This design was run with a modified .lib file in place of the original IHP SG13G2 PDK's. Gate delays, capacitances and power were changed (see the excerpt below), so these are not the results of the original IHP SG13G2. The PDK's .lef, .gds and wire RC files are unchanged.

===== config.mk =====
export PLATFORM = ihp-sg13g2
export DESIGN_NAME = road_sequencer
export DESIGN_NICKNAME = d
export VERILOG_FILES = /design/src/rtl/road_pkg.sv /design/src/rtl/road_curve_gen.sv /design/src/rtl/road_sequencer.sv
export SDC_FILE = /design/constraint.sdc
export NUM_CORES = 2
export LEC_CHECK = 0
export BUFFER_PORTS_ARGS = -buffer_cell sg13g2_buf_2
export CAP_MARGIN = 20
export CORE_MARGIN = 18
export CORE_UTILIZATION = 30
export CTS_CLUSTER_SIZE = 8
export DETAILED_ROUTE_END_ITERATION = 10
export LIB_FILES = /design/modified/sg13g2_stdcell_typ_1p20V_25C.lib
export PLACE_DENSITY = 0.43
export SYNTH_ARGS = -nofsm -noshare
export SYNTH_HDL_FRONTEND = slang
export SYNTH_MEMORY_MAX_BITS = 65536
export SYNTH_SLANG_ARGS = --single-unit

===== constraint.sdc =====
create_clock -name clk -period 17.3 [get_ports clk]
set_input_delay 2.595 -clock clk [delete_from_list [all_inputs] [get_ports clk]]
set_output_delay 2.595 -clock clk [all_outputs]
set_load 0.005 [all_outputs]

===== src/rtl/road_pkg.sv =====
// road_pkg: shared state encoding, geometry constants and LFSR helper for
// the stay-on-road sequencer.
package road_pkg;

   typedef enum logic [2:0] {
      INIT   = 3'd0,
      PLAY   = 3'd1,
      SCROLL = 3'd2,
      CHECK  = 3'd3,
      DEAD   = 3'd4
   } state_t;

   // Screen / road geometry (hCount units, screen rows)
   localparam int unsigned ROWS            = 480;
   localparam logic [8:0]  ROW_LAST        = 9'(ROWS - 1);
   localparam logic [9:0]  XCENTER         = 10'd464;
   localparam logic [9:0]  HALF_W          = 10'd50;
   localparam logic [9:0]  CMIN            = 10'd194;
   localparam logic [9:0]  CMAX            = 10'd734;
   localparam logic [10:0] CAR_HALF        = 11'd5;

   // Difficulty ramp
   localparam logic [4:0]  SPEED_INIT      = 5'd2;
   localparam logic [4:0]  SPEED_MAX       = 5'd16;
   localparam logic [9:0]  SPEED_UP_FRAMES = 10'd600;

   // Fibonacci LFSR, polynomial x^16 + x^14 + x^13 + x^11
   localparam logic [15:0] LFSR_SEED       = 16'hACE1;

   function automatic logic [15:0] lfsr_next(input logic [15:0] l);
      return {l[0] ^ l[2] ^ l[3] ^ l[5], l[15:1]};
   endfunction

endpackage


===== src/rtl/road_curve_gen.sv =====
// road_curve_gen: free-running-on-enable LFSR that random-walks the road
// centre by -1/0/+1 per step, clamped to [CMIN, CMAX]. centre_nxt is the
// value the next enabled step will commit, so the caller can write it to
// memory in the same cycle.
module road_curve_gen
   import road_pkg::*;
(
   input  logic       clk,
   input  logic       rst,
   input  logic       en,
   input  logic       load,
   output logic [9:0] centre,
   output logic [9:0] centre_nxt
);

   logic [15:0] lfsr;
   logic [15:0] lfsr_nxt;
   logic [10:0] stepped;

   // Next LFSR value and clamped centre step derived from its low bits
   always_comb begin
      lfsr_nxt = lfsr_next(lfsr);
      stepped  = {1'b0, centre};
      case (lfsr_nxt[1:0])
         2'b00:   stepped = {1'b0, centre} - 11'd1;
         2'b01:   stepped = {1'b0, centre} + 11'd1;
         default: stepped = {1'b0, centre};
      endcase
      if (stepped < {1'b0, CMIN})
         centre_nxt = CMIN;
      else if (stepped > {1'b0, CMAX})
         centre_nxt = CMAX;
      else
         centre_nxt = stepped[9:0];
   end

   // LFSR and centre registers; load recentres without disturbing the LFSR
   always_ff @(posedge clk or negedge rst) begin
      if (!rst) begin
         lfsr   <= LFSR_SEED;
         centre <= XCENTER;
      end else if (load) begin
         centre <= XCENTER;
      end else if (en) begin
         lfsr   <= lfsr_nxt;
         centre <= centre_nxt;
      end
   end

endmodule


===== src/rtl/road_sequencer.sv =====
// road_sequencer: owns the road-centre ring buffer, arbitrates its single
// port (renderer lookups first), scrolls/generates the road each frame and
// runs the game FSM. Optional macro COLLISION_GRACE_EN: a collision only
// kills when the previous checked frame also collided.
module road_sequencer
   import road_pkg::*;
(
   input  logic        clk,
   input  logic        rst,
   input  logic        start,
   input  logic        frame_tick,
   input  logic [9:0]  car_x,
   input  logic [8:0]  car_y,
   input  logic        ln_req,
   input  logic [8:0]  ln_row,
   output logic        ln_vld,
   output logic [9:0]  ln_left,
   output logic [9:0]  ln_right,
   output logic [2:0]  state,
   output logic        dead,
   output logic [15:0] score,
   output logic [4:0]  speed,
   output logic        overrun
);

   state_t      st;
   logic [8:0]  head;
   logic [8:0]  init_cnt;
   logic [4:0]  scroll_cnt;
   logic        chk_ph;
   logic [9:0]  car_x_q;
   logic [8:0]  car_y_q;
   logic [9:0]  frame_cnt;
`ifdef COLLISION_GRACE_EN
   logic        miss;
`endif

   logic [9:0]  mem [ROWS];
   logic [9:0]  rd_q;

   logic [8:0]  row_sel;
   logic [9:0]  rd_sum;
   logic [8:0]  rd_addr;
   logic [8:0]  head_dec;
   logic        init_step;
   logic        scroll_step;
   logic        we;
   logic        rd_en;
   logic [8:0]  wr_addr;
   logic [9:0]  wr_data;
   logic [9:0]  centre;
   logic [9:0]  centre_nxt;
   logic [9:0]  left_w;
   logic [9:0]  right_w;
   logic [10:0] car_w;
   logic        hit;
   logic        kill;

   road_curve_gen u_curve (
      .clk        (clk),
      .rst        (rst),
      .en         (scroll_step),
      .load       (st == INIT),
      .centre     (centre),
      .centre_nxt (centre_nxt)
   );

   // Port arbitration and address generation; renderer requests always win
   always_comb begin
      row_sel     = ln_req ? ln_row : car_y_q;
      rd_sum      = {1'b0, head} + {1'b0, row_sel};
      rd_addr     = (rd_sum >= 10'(ROWS)) ? 9'(rd_sum - 10'(ROWS)) : rd_sum[8:0];
      head_dec    = (head == '0) ? ROW_LAST : head - 9'd1;
      init_step   = (st == INIT) && !ln_req;
      scroll_step = (st == SCROLL) && !ln_req;
      we          = init_step || scroll_step;
      rd_en       = ln_req || ((st == CHECK) && !chk_ph);
      wr_addr     = init_step ? init_cnt : head_dec;
      wr_data     = init_step ? XCENTER : centre_nxt;
   end

   // Single-port ring buffer; write and read never coincide by construction
   always_ff @(posedge clk) begin
      if (we)
         mem[wr_addr] <= wr_data;
      if (rd_en)
         rd_q <= mem[rd_addr];
   end

   // Edge reconstruction, collision test and grace qualification
   always_comb begin
      left_w  = rd_q - HALF_W;
      right_w = rd_q + HALF_W;
      car_w   = {1'b0, car_x_q};
      hit     = (car_w < CAR_HALF) ||
                ((car_w - CAR_HALF) < {1'b0, left_w}) ||
                ((car_w + CAR_HALF) > {1'b0, right_w});
`ifdef COLLISION_GRACE_EN
      kill    = hit && miss;
`else
      kill    = hit;
`endif
   end

   assign ln_left  = ln_vld ? left_w  : '0;
   assign ln_right = ln_vld ? right_w : '0;
   assign state    = st;

   // Game FSM: init fill, idle play, scroll burst, two-phase check, dead
   always_ff @(posedge clk or negedge rst) begin
      if (!rst) begin
         st         <= INIT;
         head       <= '0;
         init_cnt   <= '0;
         scroll_cnt <= '0;
         chk_ph     <= 1'b0;
         car_x_q    <= '0;
         car_y_q    <= '0;
         frame_cnt  <= '0;
         speed      <= SPEED_INIT;
         score      <= '0;
         dead       <= 1'b0;
         overrun    <= 1'b0;
         ln_vld     <= 1'b0;
`ifdef COLLISION_GRACE_EN
         miss       <= 1'b0;
`endif
      end else begin
         overrun <= 1'b0;
         ln_vld  <= ln_req;
         case (st)
            INIT: begin
               if (!ln_req) begin
                  if (init_cnt == ROW_LAST) begin
                     init_cnt <= '0;
                     st       <= PLAY;
                  end else begin
                     init_cnt <= init_cnt + 9'd1;
                  end
               end
            end
            PLAY: begin
               if (frame_tick) begin
                  car_x_q    <= car_x;
                  car_y_q    <= car_y;
                  scroll_cnt <= speed;
                  st         <= SCROLL;
               end
            end
            SCROLL: begin
               if (frame_tick)
                  overrun <= 1'b1;
               if (!ln_req) begin
                  head       <= head_dec;
                  scroll_cnt <= scroll_cnt - 5'd1;
                  chk_ph     <= 1'b0;
                  if (scroll_cnt == 5'd1)
                     st <= CHECK;
               end
            end
            CHECK: begin
               if (frame_tick)
                  overrun <= 1'b1;
               // Phase 0 needs the port; phase 1 only consumes rd_q, so it
               // proceeds even while a renderer request is in flight.
               if (!chk_ph) begin
                  if (!ln_req)
                     chk_ph <= 1'b1;
               end else begin
                  chk_ph <= 1'b0;
`ifdef COLLISION_GRACE_EN
                  miss   <= hit;
`endif
                  if (kill) begin
                     st   <= DEAD;
                     dead <= 1'b1;
                  end else begin
                     st <= PLAY;
                     if (score != 16'hFFFF)
                        score <= score + 16'd1;
                     if (frame_cnt == SPEED_UP_FRAMES - 10'd1) begin
                        frame_cnt <= '0;
                        if (speed < SPEED_MAX)
                           speed <= speed + 5'd1;
                     end else begin
                        frame_cnt <= frame_cnt + 10'd1;
                     end
                  end
               end
            end
            DEAD: begin
               if (start) begin
                  st        <= INIT;
                  dead      <= 1'b0;
                  head      <= '0;
                  init_cnt  <= '0;
                  frame_cnt <= '0;
                  speed     <= SPEED_INIT;
                  score     <= '0;
`ifdef COLLISION_GRACE_EN
                  miss      <= 1'b0;
`endif
               end
            end
            default: st <= INIT;
         endcase
      end
   end

endmodule


===== ihp-sg13g2_excerpts/config.mk =====
# Excerpt of ihp-sg13g2/config.mk
# The design's config.mk overrides what is set with ?=.
export DONT_USE_CELLS += \
sg13g2_lgcp_1 \
sg13g2_sighold \
sg13g2_slgcp_1 \
sg13g2_dfrbp_2
export IO_PLACER_V ?= Metal2
export IO_PLACER_H ?= Metal3
export MIN_ROUTING_LAYER    ?= Metal2
export MAX_ROUTING_LAYER    ?= Metal5

===== ihp-sg13g2_excerpts/tech.lef =====
# Excerpt of ihp-sg13g2/lef/sg13g2_tech.lef
LAYER Metal1
  TYPE ROUTING ;
  DIRECTION HORIZONTAL ;
  PITCH 0.42 ;
  WIDTH 0.16 ;
END Metal1
LAYER Metal2
  TYPE ROUTING ;
  DIRECTION VERTICAL ;
  PITCH 0.48 ;
  WIDTH 0.20 ;
END Metal2
LAYER Metal3
  TYPE ROUTING ;
  DIRECTION HORIZONTAL ;
  PITCH 0.42 ;
  WIDTH 0.20 ;
END Metal3
LAYER Metal4
  TYPE ROUTING ;
  DIRECTION VERTICAL ;
  PITCH 0.48 ;
  WIDTH 0.20 ;
END Metal4
LAYER Metal5
  TYPE ROUTING ;
  DIRECTION HORIZONTAL ;
  PITCH 0.42 ;
  WIDTH 0.20 ;
END Metal5
# Excerpt of ihp-sg13g2/lef/sg13g2_stdcell.lef
SITE CoreSite
  CLASS CORE ;
  SIZE 0.48 BY 3.78 ;
END CoreSite

===== ihp-sg13g2_excerpts/setRC.tcl =====
# Excerpt of ihp-sg13g2/setRC.tcl
# kohm/um and pF/um, for estimates until the routed wires are extracted.
set_layer_rc -layer Metal2 -resistance 2.53519E-03 -capacitance 1.69121E-04
set_layer_rc -layer Metal3 -resistance 1.54329E-03 -capacitance 1.82832E-04
set_layer_rc -layer Metal4 -resistance 6.31424E-04 -capacitance 1.66454E-04
set_layer_rc -layer Metal5 -resistance 6.84051E-04 -capacitance 8.57431E-05
set_wire_rc -signal -resistance 2.07259E-03 -capacitance 1.73072E-04
set_wire_rc -clock -resistance 2.48603E-03 -capacitance 1.44812E-04

===== ihp-sg13g2_excerpts/modified/cells.lib =====
/* modified .lib: these are not the original PDK's values */
/* An excerpt, not the whole library; the values are the modified ones that the flow read. Cells:
   for some kinds of gate, the type with the most total area after synthesis. It also covers part of
   the worst setup path after layout. Some of that path's arcs have their delay table, with only the
   index points near the path's slews and loads. Where several tables fit an arc's edges, the
   slowest sets its delay; tables that set no delay on this path are left out. The other tables are
   samples, cut to their first index points. Everything else is left out. */
/* /design/modified/sg13g2_stdcell_typ_1p20V_25C.lib (modified) */
library (sg13g2_stdcell_typ_1p20V_25C) {
  delay_model : table_lookup;
  capacitive_load_unit (1,pf);
  leakage_power_unit : "1pW";
  time_unit : "1ns";
  voltage_unit : "1V";
  nom_voltage : 1.2;
  power_lut_template (POWER_7x7ds1) {
    variable_1 : input_transition_time;
    variable_2 : total_output_net_capacitance;
  }
  lu_table_template (TIMING_DELAY_7x7ds1) {
    variable_1 : input_net_transition;
    variable_2 : total_output_net_capacitance;
  }
  power_lut_template (passive_POWER_7x1ds1) {
    variable_1 : input_transition_time;
  }
  cell (sg13g2_a21oi_1) {
    area : 9.072;
    cell_leakage_power : 68.6862;
    pin (Y) {
      direction : "output";
      function : "!((A1*A2)+B1)";
    }
    pin (A1) {
      direction : "input";
      capacitance : 0.00280295;
    }
    pin (A2) {
      direction : "input";
      capacitance : 0.00283603;
    }
    pin (B1) {
      direction : "input";
      capacitance : 0.00267681;
    }
  }
  cell (sg13g2_a22oi_1) {
    area : 10.8486;
    pin (Y) {
      direction : "output";
      function : "!((A1*A2)+(B1*B2))";
      timing () {
        related_pin : "A2";
        timing_sense : negative_unate;
        timing_type : combinational;
        when : "(A1 * B1)";
        cell_rise (TIMING_DELAY_7x7ds1) {
          index_1 ("0.0966, 0.174, 0.3294, 0.6408");
          index_2 ("0.001, 0.0234");
          values ( \
            "0.160015, 0.395414", \
            "0.192931, 0.445039", \
            "0.237242, 0.532576", \
            "0.290909, 0.671958" \
          );
        }
      }
    }
    pin (A1) {
      direction : "input";
      capacitance : 0.00288636;
    }
    pin (A2) {
      direction : "input";
      capacitance : 0.00287899;
    }
    pin (B1) {
      direction : "input";
      capacitance : 0.00282522;
    }
    pin (B2) {
      direction : "input";
      capacitance : 0.00280431;
    }
  }
  cell (sg13g2_and2_1) {
    area : 9.072;
    cell_leakage_power : 86.6943;
    pin (X) {
      direction : "output";
      function : "(A*B)";
      timing () {
        related_pin : "A";
        timing_sense : positive_unate;
        timing_type : combinational;
        cell_rise (TIMING_DELAY_7x7ds1) {
          index_1 ("0.0186, 0.0966");
          index_2 ("0.001, 0.0234");
          values ( \
            "0.110054, 0.224236", \
            "0.163489, 0.279287" \
          );
        }
      }
    }
    pin (A) {
      direction : "input";
      capacitance : 0.00251713;
    }
    pin (B) {
      direction : "input";
      capacitance : 0.00251076;
    }
  }
  cell (sg13g2_buf_1) {
    area : 7.2576;
    pin (X) {
      direction : "output";
      function : "A";
      timing () {
        related_pin : "A";
        timing_sense : positive_unate;
        timing_type : combinational;
        cell_rise (TIMING_DELAY_7x7ds1) {
          index_1 ("0.3294, 0.6408, 1.263");
          index_2 ("0.0648, 0.108");
          values ( \
            "0.578391, 0.796849", \
            "0.661819, 0.879466", \
            "0.781057, 0.998998" \
          );
        }
      }
    }
    pin (A) {
      direction : "input";
      capacitance : 0.00278397;
    }
  }
  cell (sg13g2_buf_8) {
    area : 23.5872;
    cell_leakage_power : 311.711;
    pin (X) {
      direction : "output";
      function : "A";
    }
    pin (A) {
      direction : "input";
      capacitance : 0.0105359;
    }
  }
  cell (sg13g2_dfrbpq_1) {
    area : 48.9888;
    cell_leakage_power : 265.468;
    pin (Q) {
      direction : "output";
      function : "IQ";
      timing () {
        related_pin : "CLK";
        timing_sense : non_unate;
        timing_type : rising_edge;
        cell_rise (TIMING_DELAY_7x7ds1) {
          index_1 ("0.0186, 0.0966");
          index_2 ("0.001, 0.0234, 0.039");
          values ( \
            "0.275109, 0.389939, 0.466175", \
            "0.341234, 0.457076, 0.533516" \
          );
        }
      }
    }
    pin (CLK) {
      direction : "input";
      capacitance : 0.00304665;
      internal_power () {
        rise_power (passive_POWER_7x1ds1) {
          index_1 ("0.0186, 0.0966, 0.174");
          values ( \
            "0.0203261, 0.0196153, 0.0196639" \
          );
        }
      }
    }
    pin (D) {
      direction : "input";
      capacitance : 0.00156158;
    }
    pin (RESET_B) {
      direction : "input";
      capacitance : 0.00559533;
    }
    ff (IQ,IQN) {
      clear : "RESET_B'";
      clocked_on : "CLK";
      next_state : "D";
    }
  }
  cell (sg13g2_inv_1) {
    area : 5.4432;
    cell_leakage_power : 45.3623;
    pin (Y) {
      direction : "output";
      function : "!(A)";
      timing () {
        related_pin : "A";
        timing_sense : negative_unate;
        timing_type : combinational;
        cell_rise (TIMING_DELAY_7x7ds1) {
          index_1 ("0.0186, 0.0966, 0.174");
          index_2 ("0.001, 0.0234, 0.039");
          values ( \
            "0.0326979, 0.134986, 0.203738", \
            "0.0633351, 0.202533, 0.274024", \
            "0.0786403, 0.256038, 0.335867" \
          );
        }
      }
    }
    pin (A) {
      direction : "input";
      capacitance : 0.00358431;
    }
  }
  cell (sg13g2_mux4_1) {
    area : 38.1024;
    cell_leakage_power : 269.685;
    pin (X) {
      direction : "output";
      function : "(A0*(!S0*!S1))+(A1*(S0*!S1))+(A2*(!S0*S1))+(A3*(S0*S1))";
      timing () {
        related_pin : "S0";
        timing_sense : negative_unate;
        timing_type : combinational;
        when : "(A2 * !A3 * S1)";
        cell_fall (TIMING_DELAY_7x7ds1) {
          index_1 ("0.3294, 0.6408, 1.263");
          index_2 ("0.039, 0.0648, 0.108");
          values ( \
            "0.542238, 0.621069, 0.747273", \
            "0.614592, 0.693207, 0.819478", \
            "0.72055, 0.798954, 0.925385" \
          );
        }
      }
      internal_power () {
        related_pin : "S1";
        rise_power (POWER_7x7ds1) {
          index_1 ("0.0186, 0.0966, 0.174");
          index_2 ("0.001, 0.0234, 0.039");
          values ( \
            "0.0110803, 0.0115261, 0.0115942", \
            "0.0115175, 0.0120575, 0.0120929", \
            "0.0119227, 0.0123311, 0.0124384" \
          );
        }
      }
    }
    pin (A0) {
      direction : "input";
      capacitance : 0.00297717;
    }
    pin (A1) {
      direction : "input";
      capacitance : 0.00295292;
    }
    pin (A2) {
      direction : "input";
      capacitance : 0.00297572;
    }
    pin (A3) {
      direction : "input";
      capacitance : 0.00304181;
    }
    pin (S0) {
      direction : "input";
      capacitance : 0.00882619;
    }
    pin (S1) {
      direction : "input";
      capacitance : 0.00536931;
    }
  }
  cell (sg13g2_nand2_1) {
    area : 7.2576;
    cell_leakage_power : 40.6228;
    pin (Y) {
      direction : "output";
      function : "!(A*B)";
    }
    pin (A) {
      direction : "input";
      capacitance : 0.00363627;
    }
    pin (B) {
      direction : "input";
      capacitance : 0.00375243;
    }
  }
  cell (sg13g2_nand3_1) {
    area : 9.072;
    pin (Y) {
      direction : "output";
      function : "!(A*B*C)";
      timing () {
        related_pin : "B";
        timing_sense : negative_unate;
        timing_type : combinational;
        cell_rise (TIMING_DELAY_7x7ds1) {
          index_1 ("0.0966, 0.174");
          index_2 ("0.001, 0.0234");
          values ( \
            "0.0547651, 0.130966", \
            "0.0692451, 0.164549" \
          );
        }
      }
    }
    pin (A) {
      direction : "input";
      capacitance : 0.00362851;
    }
    pin (B) {
      direction : "input";
      capacitance : 0.00379196;
    }
    pin (C) {
      direction : "input";
      capacitance : 0.00375375;
    }
  }
  cell (sg13g2_nor2_1) {
    area : 7.2576;
    cell_leakage_power : 30.6817;
    pin (Y) {
      direction : "output";
      function : "!(A+B)";
      timing () {
        related_pin : "A";
        timing_sense : negative_unate;
        timing_type : combinational;
        cell_rise (TIMING_DELAY_7x7ds1) {
          index_1 ("0.0186, 0.0966");
          index_2 ("0.001, 0.0234, 0.039");
          values ( \
            "0.0427869, 0.176375, 0.26795", \
            "0.0669228, 0.208121, 0.300003" \
          );
        }
      }
    }
    pin (A) {
      direction : "input";
      capacitance : 0.00294946;
    }
    pin (B) {
      direction : "input";
      capacitance : 0.00283149;
    }
  }
  cell (sg13g2_o21ai_1) {
    area : 9.072;
    cell_leakage_power : 58.2544;
    pin (Y) {
      direction : "output";
      function : "!((A1+A2)*B1)";
      timing () {
        related_pin : "A1";
        timing_sense : negative_unate;
        timing_type : combinational;
        cell_fall (TIMING_DELAY_7x7ds1) {
          index_1 ("0.174, 0.3294, 0.6408, 1.263");
          index_2 ("0.001, 0.0234, 0.039");
          values ( \
            "0.159997, 0.36721, 0.487814", \
            "0.198417, 0.453097, 0.587313", \
            "0.244914, 0.584655, 0.747367", \
            "0.296792, 0.770973, 0.983779" \
          );
        }
      }
      internal_power () {
        related_pin : "B1";
        rise_power (POWER_7x7ds1) {
          index_1 ("0.0186, 0.0966");
          index_2 ("0.001, 0.0234, 0.039");
          values ( \
            "0.00203685, 0.00265452, 0.00264535", \
            "0.00185239, 0.00237064, 0.00241751" \
          );
        }
      }
    }
    pin (A1) {
      direction : "input";
      capacitance : 0.00387728;
    }
    pin (A2) {
      direction : "input";
      capacitance : 0.00384169;
    }
    pin (B1) {
      direction : "input";
      capacitance : 0.00369107;
    }
  }
  cell (sg13g2_or2_1) {
    area : 9.072;
    cell_leakage_power : 73.5328;
    pin (X) {
      direction : "output";
      function : "(A+B)";
      timing () {
        related_pin : "A";
        timing_sense : positive_unate;
        timing_type : combinational;
        cell_rise (TIMING_DELAY_7x7ds1) {
          index_1 ("0.0186, 0.0966, 0.174");
          index_2 ("0.001, 0.0234, 0.039");
          values ( \
            "0.0800407, 0.173724, 0.235399", \
            "0.132813, 0.22724, 0.28899", \
            "0.166846, 0.262507, 0.324199" \
          );
        }
      }
    }
    pin (A) {
      direction : "input";
      capacitance : 0.00237;
    }
    pin (B) {
      direction : "input";
      capacitance : 0.00220524;
    }
  }
  cell (sg13g2_tiehi) {
    area : 7.2576;
    cell_leakage_power : 39.4849;
    pin (L_HI) {
      direction : "output";
      function : "1";
    }
  }
  cell (sg13g2_xnor2_1) {
    area : 14.5152;
    cell_leakage_power : 95.4358;
    pin (Y) {
      direction : "output";
      function : "!(A^B)";
      timing () {
        related_pin : "A";
        timing_sense : non_unate;
        timing_type : combinational;
        cell_rise (TIMING_DELAY_7x7ds1) {
          index_1 ("0.0186, 0.0966");
          index_2 ("0.108, 0.18, 0.3");
          values ( \
            "0.842135, 1.35975, 2.22144", \
            "0.883179, 1.40059, 2.26404" \
          );
        }
      }
    }
    pin (A) {
      direction : "input";
      capacitance : 0.00579044;
    }
    pin (B) {
      direction : "input";
      capacitance : 0.00524096;
    }
  }
}

# results with the modified .lib
Use of the excerpt's cells after synthesis --
Instances and area:
- dfrbpq_1 | count 4916, area 240828.9 um^2
- mux4_1 | count 1559, area 59401.6 um^2
- o21ai_1 | count 2282, area 20702.3 um^2
- nand2_1 | count 2473, area 17948.0 um^2
- nor2_1 | count 1464, area 10625.1 um^2
- a21oi_1 | count 1150, area 10432.8 um^2
- buf_8 | count 386, area 9104.7 um^2
- buf_1 | count 670, area 4862.6 um^2
- xnor2_1 | count 42, area 609.6 um^2
- nand3_1 | count 57, area 517.1 um^2
- and2_1 | count 53, area 480.8 um^2
- a22oi_1 | count 31, area 336.3 um^2
- inv_1 | count 50, area 272.2 um^2
- or2_1 | count 18, area 163.3 um^2
- tiehi | count 1, area 7.3 um^2
- other types (26) | count 3250, area 48509.8 um^2
- total | count 18402, area 424802.5 um^2

Slew, load and delay along the final worst setup path --
Extracted parasitics: loads include the wires, and delays are computed at the effective capacitance, not at the whole load.
Start of the path: path type input -> register, input arrival 2.5950 ns
Arc by arc:
- buf_2 | pins A->X, edge in and out rise->rise, input wire delay 0.0001 ns, input transition 0.0001 ns, output load 0.0342 pF, cell delay 0.1777 ns
- mux2_1 | pins S->X, edge in and out rise->fall, input wire delay 0.0007 ns, input transition 0.1424 ns, output load 0.0222 pF, cell delay 0.3206 ns
- a21o_2 | pins A2->X, edge in and out fall->fall, input wire delay 0.0004 ns, input transition 0.1224 ns, output load 0.0060 pF, cell delay 0.3049 ns
- a221oi_1 | pins B2->Y, edge in and out fall->rise, input wire delay 0.0001 ns, input transition 0.0678 ns, output load 0.0221 pF, cell delay 0.5506 ns
- o21ai_1 | pins A1->Y, edge in and out rise->fall, input wire delay 0.0003 ns, input transition 0.5781 ns, output load 0.0173 pF, cell delay 0.4704 ns
- o21ai_1 | pins B1->Y, edge in and out fall->rise, input wire delay 0.0002 ns, input transition 0.3429 ns, output load 0.0255 pF, cell delay 0.4535 ns
- mux2_2 | pins S->X, edge in and out rise->rise, input wire delay 0.0005 ns, input transition 0.4961 ns, output load 0.0085 pF, cell delay 0.3079 ns
- nand4_1 | pins D->Y, edge in and out rise->fall, input wire delay 0.0001 ns, input transition 0.0605 ns, output load 0.0295 pF, cell delay 0.3114 ns
- a21o_1 | pins B1->X, edge in and out fall->fall, input wire delay 0.0006 ns, input transition 0.3299 ns, output load 0.0202 pF, cell delay 0.4198 ns
- nand3_1 | pins B->Y, edge in and out fall->rise, input wire delay 0.0002 ns, input transition 0.1465 ns, output load 0.0068 pF, cell delay 0.0870 ns
- xnor2_1 | pins A->Y, edge in and out rise->rise, input wire delay 0.0001 ns, input transition 0.0734 ns, output load 0.1841 pF, cell delay 1.4066 ns
- buf_2 | pins A->X, edge in and out rise->rise, input wire delay 0.0148 ns, input transition 1.8900 ns, output load 0.1201 pF, cell delay 0.9589 ns
- buf_1 | pins A->X, edge in and out rise->rise, input wire delay 0.0012 ns, input transition 0.4778 ns, output load 0.1049 pF, cell delay 0.8194 ns
- mux4_1 | pins S0->X, edge in and out rise->fall, input wire delay 0.0008 ns, input transition 0.7806 ns, output load 0.0514 pF, cell delay 0.6745 ns
- mux2_1 | pins A1->X, edge in and out fall->fall, input wire delay 0.0031 ns, input transition 0.2446 ns, output load 0.0597 pF, cell delay 0.4328 ns
- a22oi_1 | pins A2->Y, edge in and out fall->rise, input wire delay 0.0054 ns, input transition 0.2590 ns, output load 0.0232 pF, cell delay 0.4896 ns
- nand2_1 | pins A->Y, edge in and out rise->fall, input wire delay 0.0008 ns, input transition 0.4190 ns, output load 0.0038 pF, cell delay 0.1094 ns
At the end point: arrival 10.9194 ns, data required time 18.3436 ns, path slack 7.4242 ns

# results with the modified .lib
==> out/results.ini <==
[status]
status = finished, violations left
violations = fanout limit

[hold_path]
hold_end = mem[335][4]$_DFFE_PP_
hold_class = reg -> reg
worstHoldStart = mem[335][4]$_DFFE_PP_
whs_path_depth = 2

[clocking]
cts_tree = done
root_buffer = buf_16
cts_made_buffers = 812
cts_buffer_depth = 5
cts_setup_buffers = 0
cts.repair.resized = 0
htree_num_levels = 7
clock_latency_ps = 1320
cts.sinks = 4916
postCtsHoldBufs = 0
clk_pin_slew_ps = 50

[route]
wl_per_cell_um = 40.87
drtPass1Iterations = 5
drt.antenna.violating_nets = 0
wl_mm = 989.2
vias = 147900
first_iter_violations = 6096
vias_per_cell = 6.110
drc = 0

[final_layout]
nNetsFinal = 24180
layout_commonest_cell = dfrbpq_1
area_delta_synth_final_pct = 14.91
layout_common_cells = dfrbpq_1, tiehi, nand2_1
fill_cells = 87380
drive_above_1_share_pct = 4.224

[worst_setup_path]
cp.required_ps = 18340
worst_ep_arrival_time_ps = 10920
endpoint_kind = flip-flop
reg2regPathDepth = 17
start_kind = input pin
critical_path_class = in -> reg
r2r_start = head[0]$_DFFE_PN0P_
reg2reg_slack_ps = 8130
crit_fanout = 8
r2r_end = rd_q[5]$_DFFE_PP_

[placement]
io_buffers = 79
dp_slack_ps = 6076
routabilityCongestion = 0.4662
dpl.hpwl_mm = 757.8

[sta]
slew_violations = 0
drv_fanout = 8
worstMarginPinSlew_ps = 2128
max-slew-margin-rel_pct = 15.13
final.setup_skew_ps = 63.52
finalSetupViolCount = 0
rsz0062_at_grt = false
period_needed_ps = 9876
hold_viol = 0
fmax_ghz = 0.1013
setup_slack_ps = 7424
fin_tns_setup_ps = 0
post-route-period-util_pct = 57.09

[job]
drv_cap = 0

[die]
io_pins = 80
dieWidth_mm = 1.226
core_area_um2 = 1412000
dieArea_um2 = 1503000
tapCellCount = 0
fp-row-count = 314
initial_core_util_pct = 30.09
dieHeight_mm = 1.226

[synth]
synth_top_area_share_pct = 56.69
synth-warning-count = 1
avgSynthCellArea_um2 = 23.08
synthFlopType = dfrbpq_1
ys_ff_latch = 4916
syn_area_um2 = 424800
yosys.area.top_type = dfrbpq_1
seq_area_frac_synth_pct = 56.69
ys_types = 41
synthTopCellsByArea = dfrbpq_1, mux4_1, mux2_1
netlist_instances = 18400

[power]
power.total_uw = 75570
p_leak_uw = 40.21
p_per_area_nw_per_um2 = 154.8
peakVddDrop_mv = 7.554

[global_route]
grt_max_degree = 17
grt_usage_pct = 8.243
grt_pass1_vias = 156700
antenna_found_initial = 54
gr-total-overflow = 0
grt_pass1_wl_mm = 1382

power by group:
part	internal, uW	switching, uW
combinational	15700	9730
sequential	32300	605
clock	13100	4110
total	61100	14400
cells in the mapped netlist (6+ instances only):
cell type  count
a21oi_1     1150
inv_1         50
a21o_1        32
mux2_1      1725
and2_1        53
nand2_1     2473
buf_1        670
buf_2        763
buf_16         9
a221oi_1      15
or3_1          9
buf_4        438
buf_8        386
nor4_1        17
nor2b_1       36
mux4_1      1559
nand2b_1      62
nand3b_1      14
xnor2_1       42
and3_1        14
nand4_1       25
nor3_2         6
a22oi_1       31
o21ai_1     2282
nor2_1      1464
xor2_1        15
and4_1         6
dfrbpq_1    4916
or2_1         18
nand3_1       57
nor3_1        43
how the worst max path moves through the flow:
stage | startpoint | slack [ps] | endpoint | cells past startpoint
floorplan | ln_req | 9800 | rd_q[4]$_DFFE_PP_ | 23
global placement | ln_req | 5380 | rd_q[5]$_DFFE_PP_ | 16
detailed placement | ln_req | 6080 | rd_q[4]$_DFFE_PP_ | 14
CTS | ln_req | 7780 | rd_q[4]$_DFFE_PP_ | 14
global route | ln_req | 7430 | rd_q[3]$_DFFE_PP_ | 19
finish | ln_req | 7420 | rd_q[5]$_DFFE_PP_ | 17
logic make-up (layout without fill, tap and decap cells):
kind of cell / count (synthesis) / count (layout) / share of synthesized area, %
buffers and inverters: 2319 / 3282 / 6.579
DFF: 4916 / 4916 / 56.69
and+or+nand+nor: 4306 / 4306 / 7.591
other: 1 / 4837 / 0.001708
muxes: 3287 / 3287 / 21.37
AOI/OAI and AO/OA: 3516 / 3516 / 7.576
xor gates and xnor gates: 57 / 57 / 0.1948
state kept, by name (all words and copies together) (netlist names), 10 cells and up:
register / count
car_x_q: 10
frame_cnt: 10
mem: 4800
rd_q: 10
score: 16
u_curve.centre: 10
u_curve.lfsr: 16
final cells by class:
class	count	area, um2	share of cell area, %
antenna	27	147.0	0.03011
clock buffer	839	38000	7.785
inverter	53	293.9	0.06022
multi-input combinational	11170	156000	31.97
sequential	4916	240800	49.34
tie	4810	34910	7.152
timing repair buffer	2390	17910	3.669
routing by layer:
| layer | wire length [um] | track usage, % | share of wire [%] |
|---|---|---|---|
| Metal2 | 492700 | 18.21 | 50 |
| Metal5 | 258 | 0 | 0.026 |
| Metal4 | 11910 | 0.07496 | 1.2 |
| Metal3 | 484400 | 14.92 | 49 |
worst max-delay path: stages:
cell	delay [ps]
buf_2	180
mux2_1	320
a21o_2	300
a221oi_1	550
o21ai_1	470
o21ai_1	450
mux2_2	310
nand4_1	310
a21o_1	420
nand3_1	90
xnor2_1	1410
buf_2	960
buf_1	820
mux4_1	670
mux2_1	430
a22oi_1	490
nand2_1	110
stage by stage:
stage	instances	instance area [um2]	hold WS, ps	utilization, %
after floorplan	23210	459700	465.4	-
after global placement	23320	449600	479.2	31.85
after detailed placement	23330	449900	488.1	31.87
after CTS	24170	487900	512.8	34.56
after global routing	24180	488000	528.4	34.57
final	24200	488100	505.6	34.58
No activity file was read; power rests on OpenSTA's default activity.
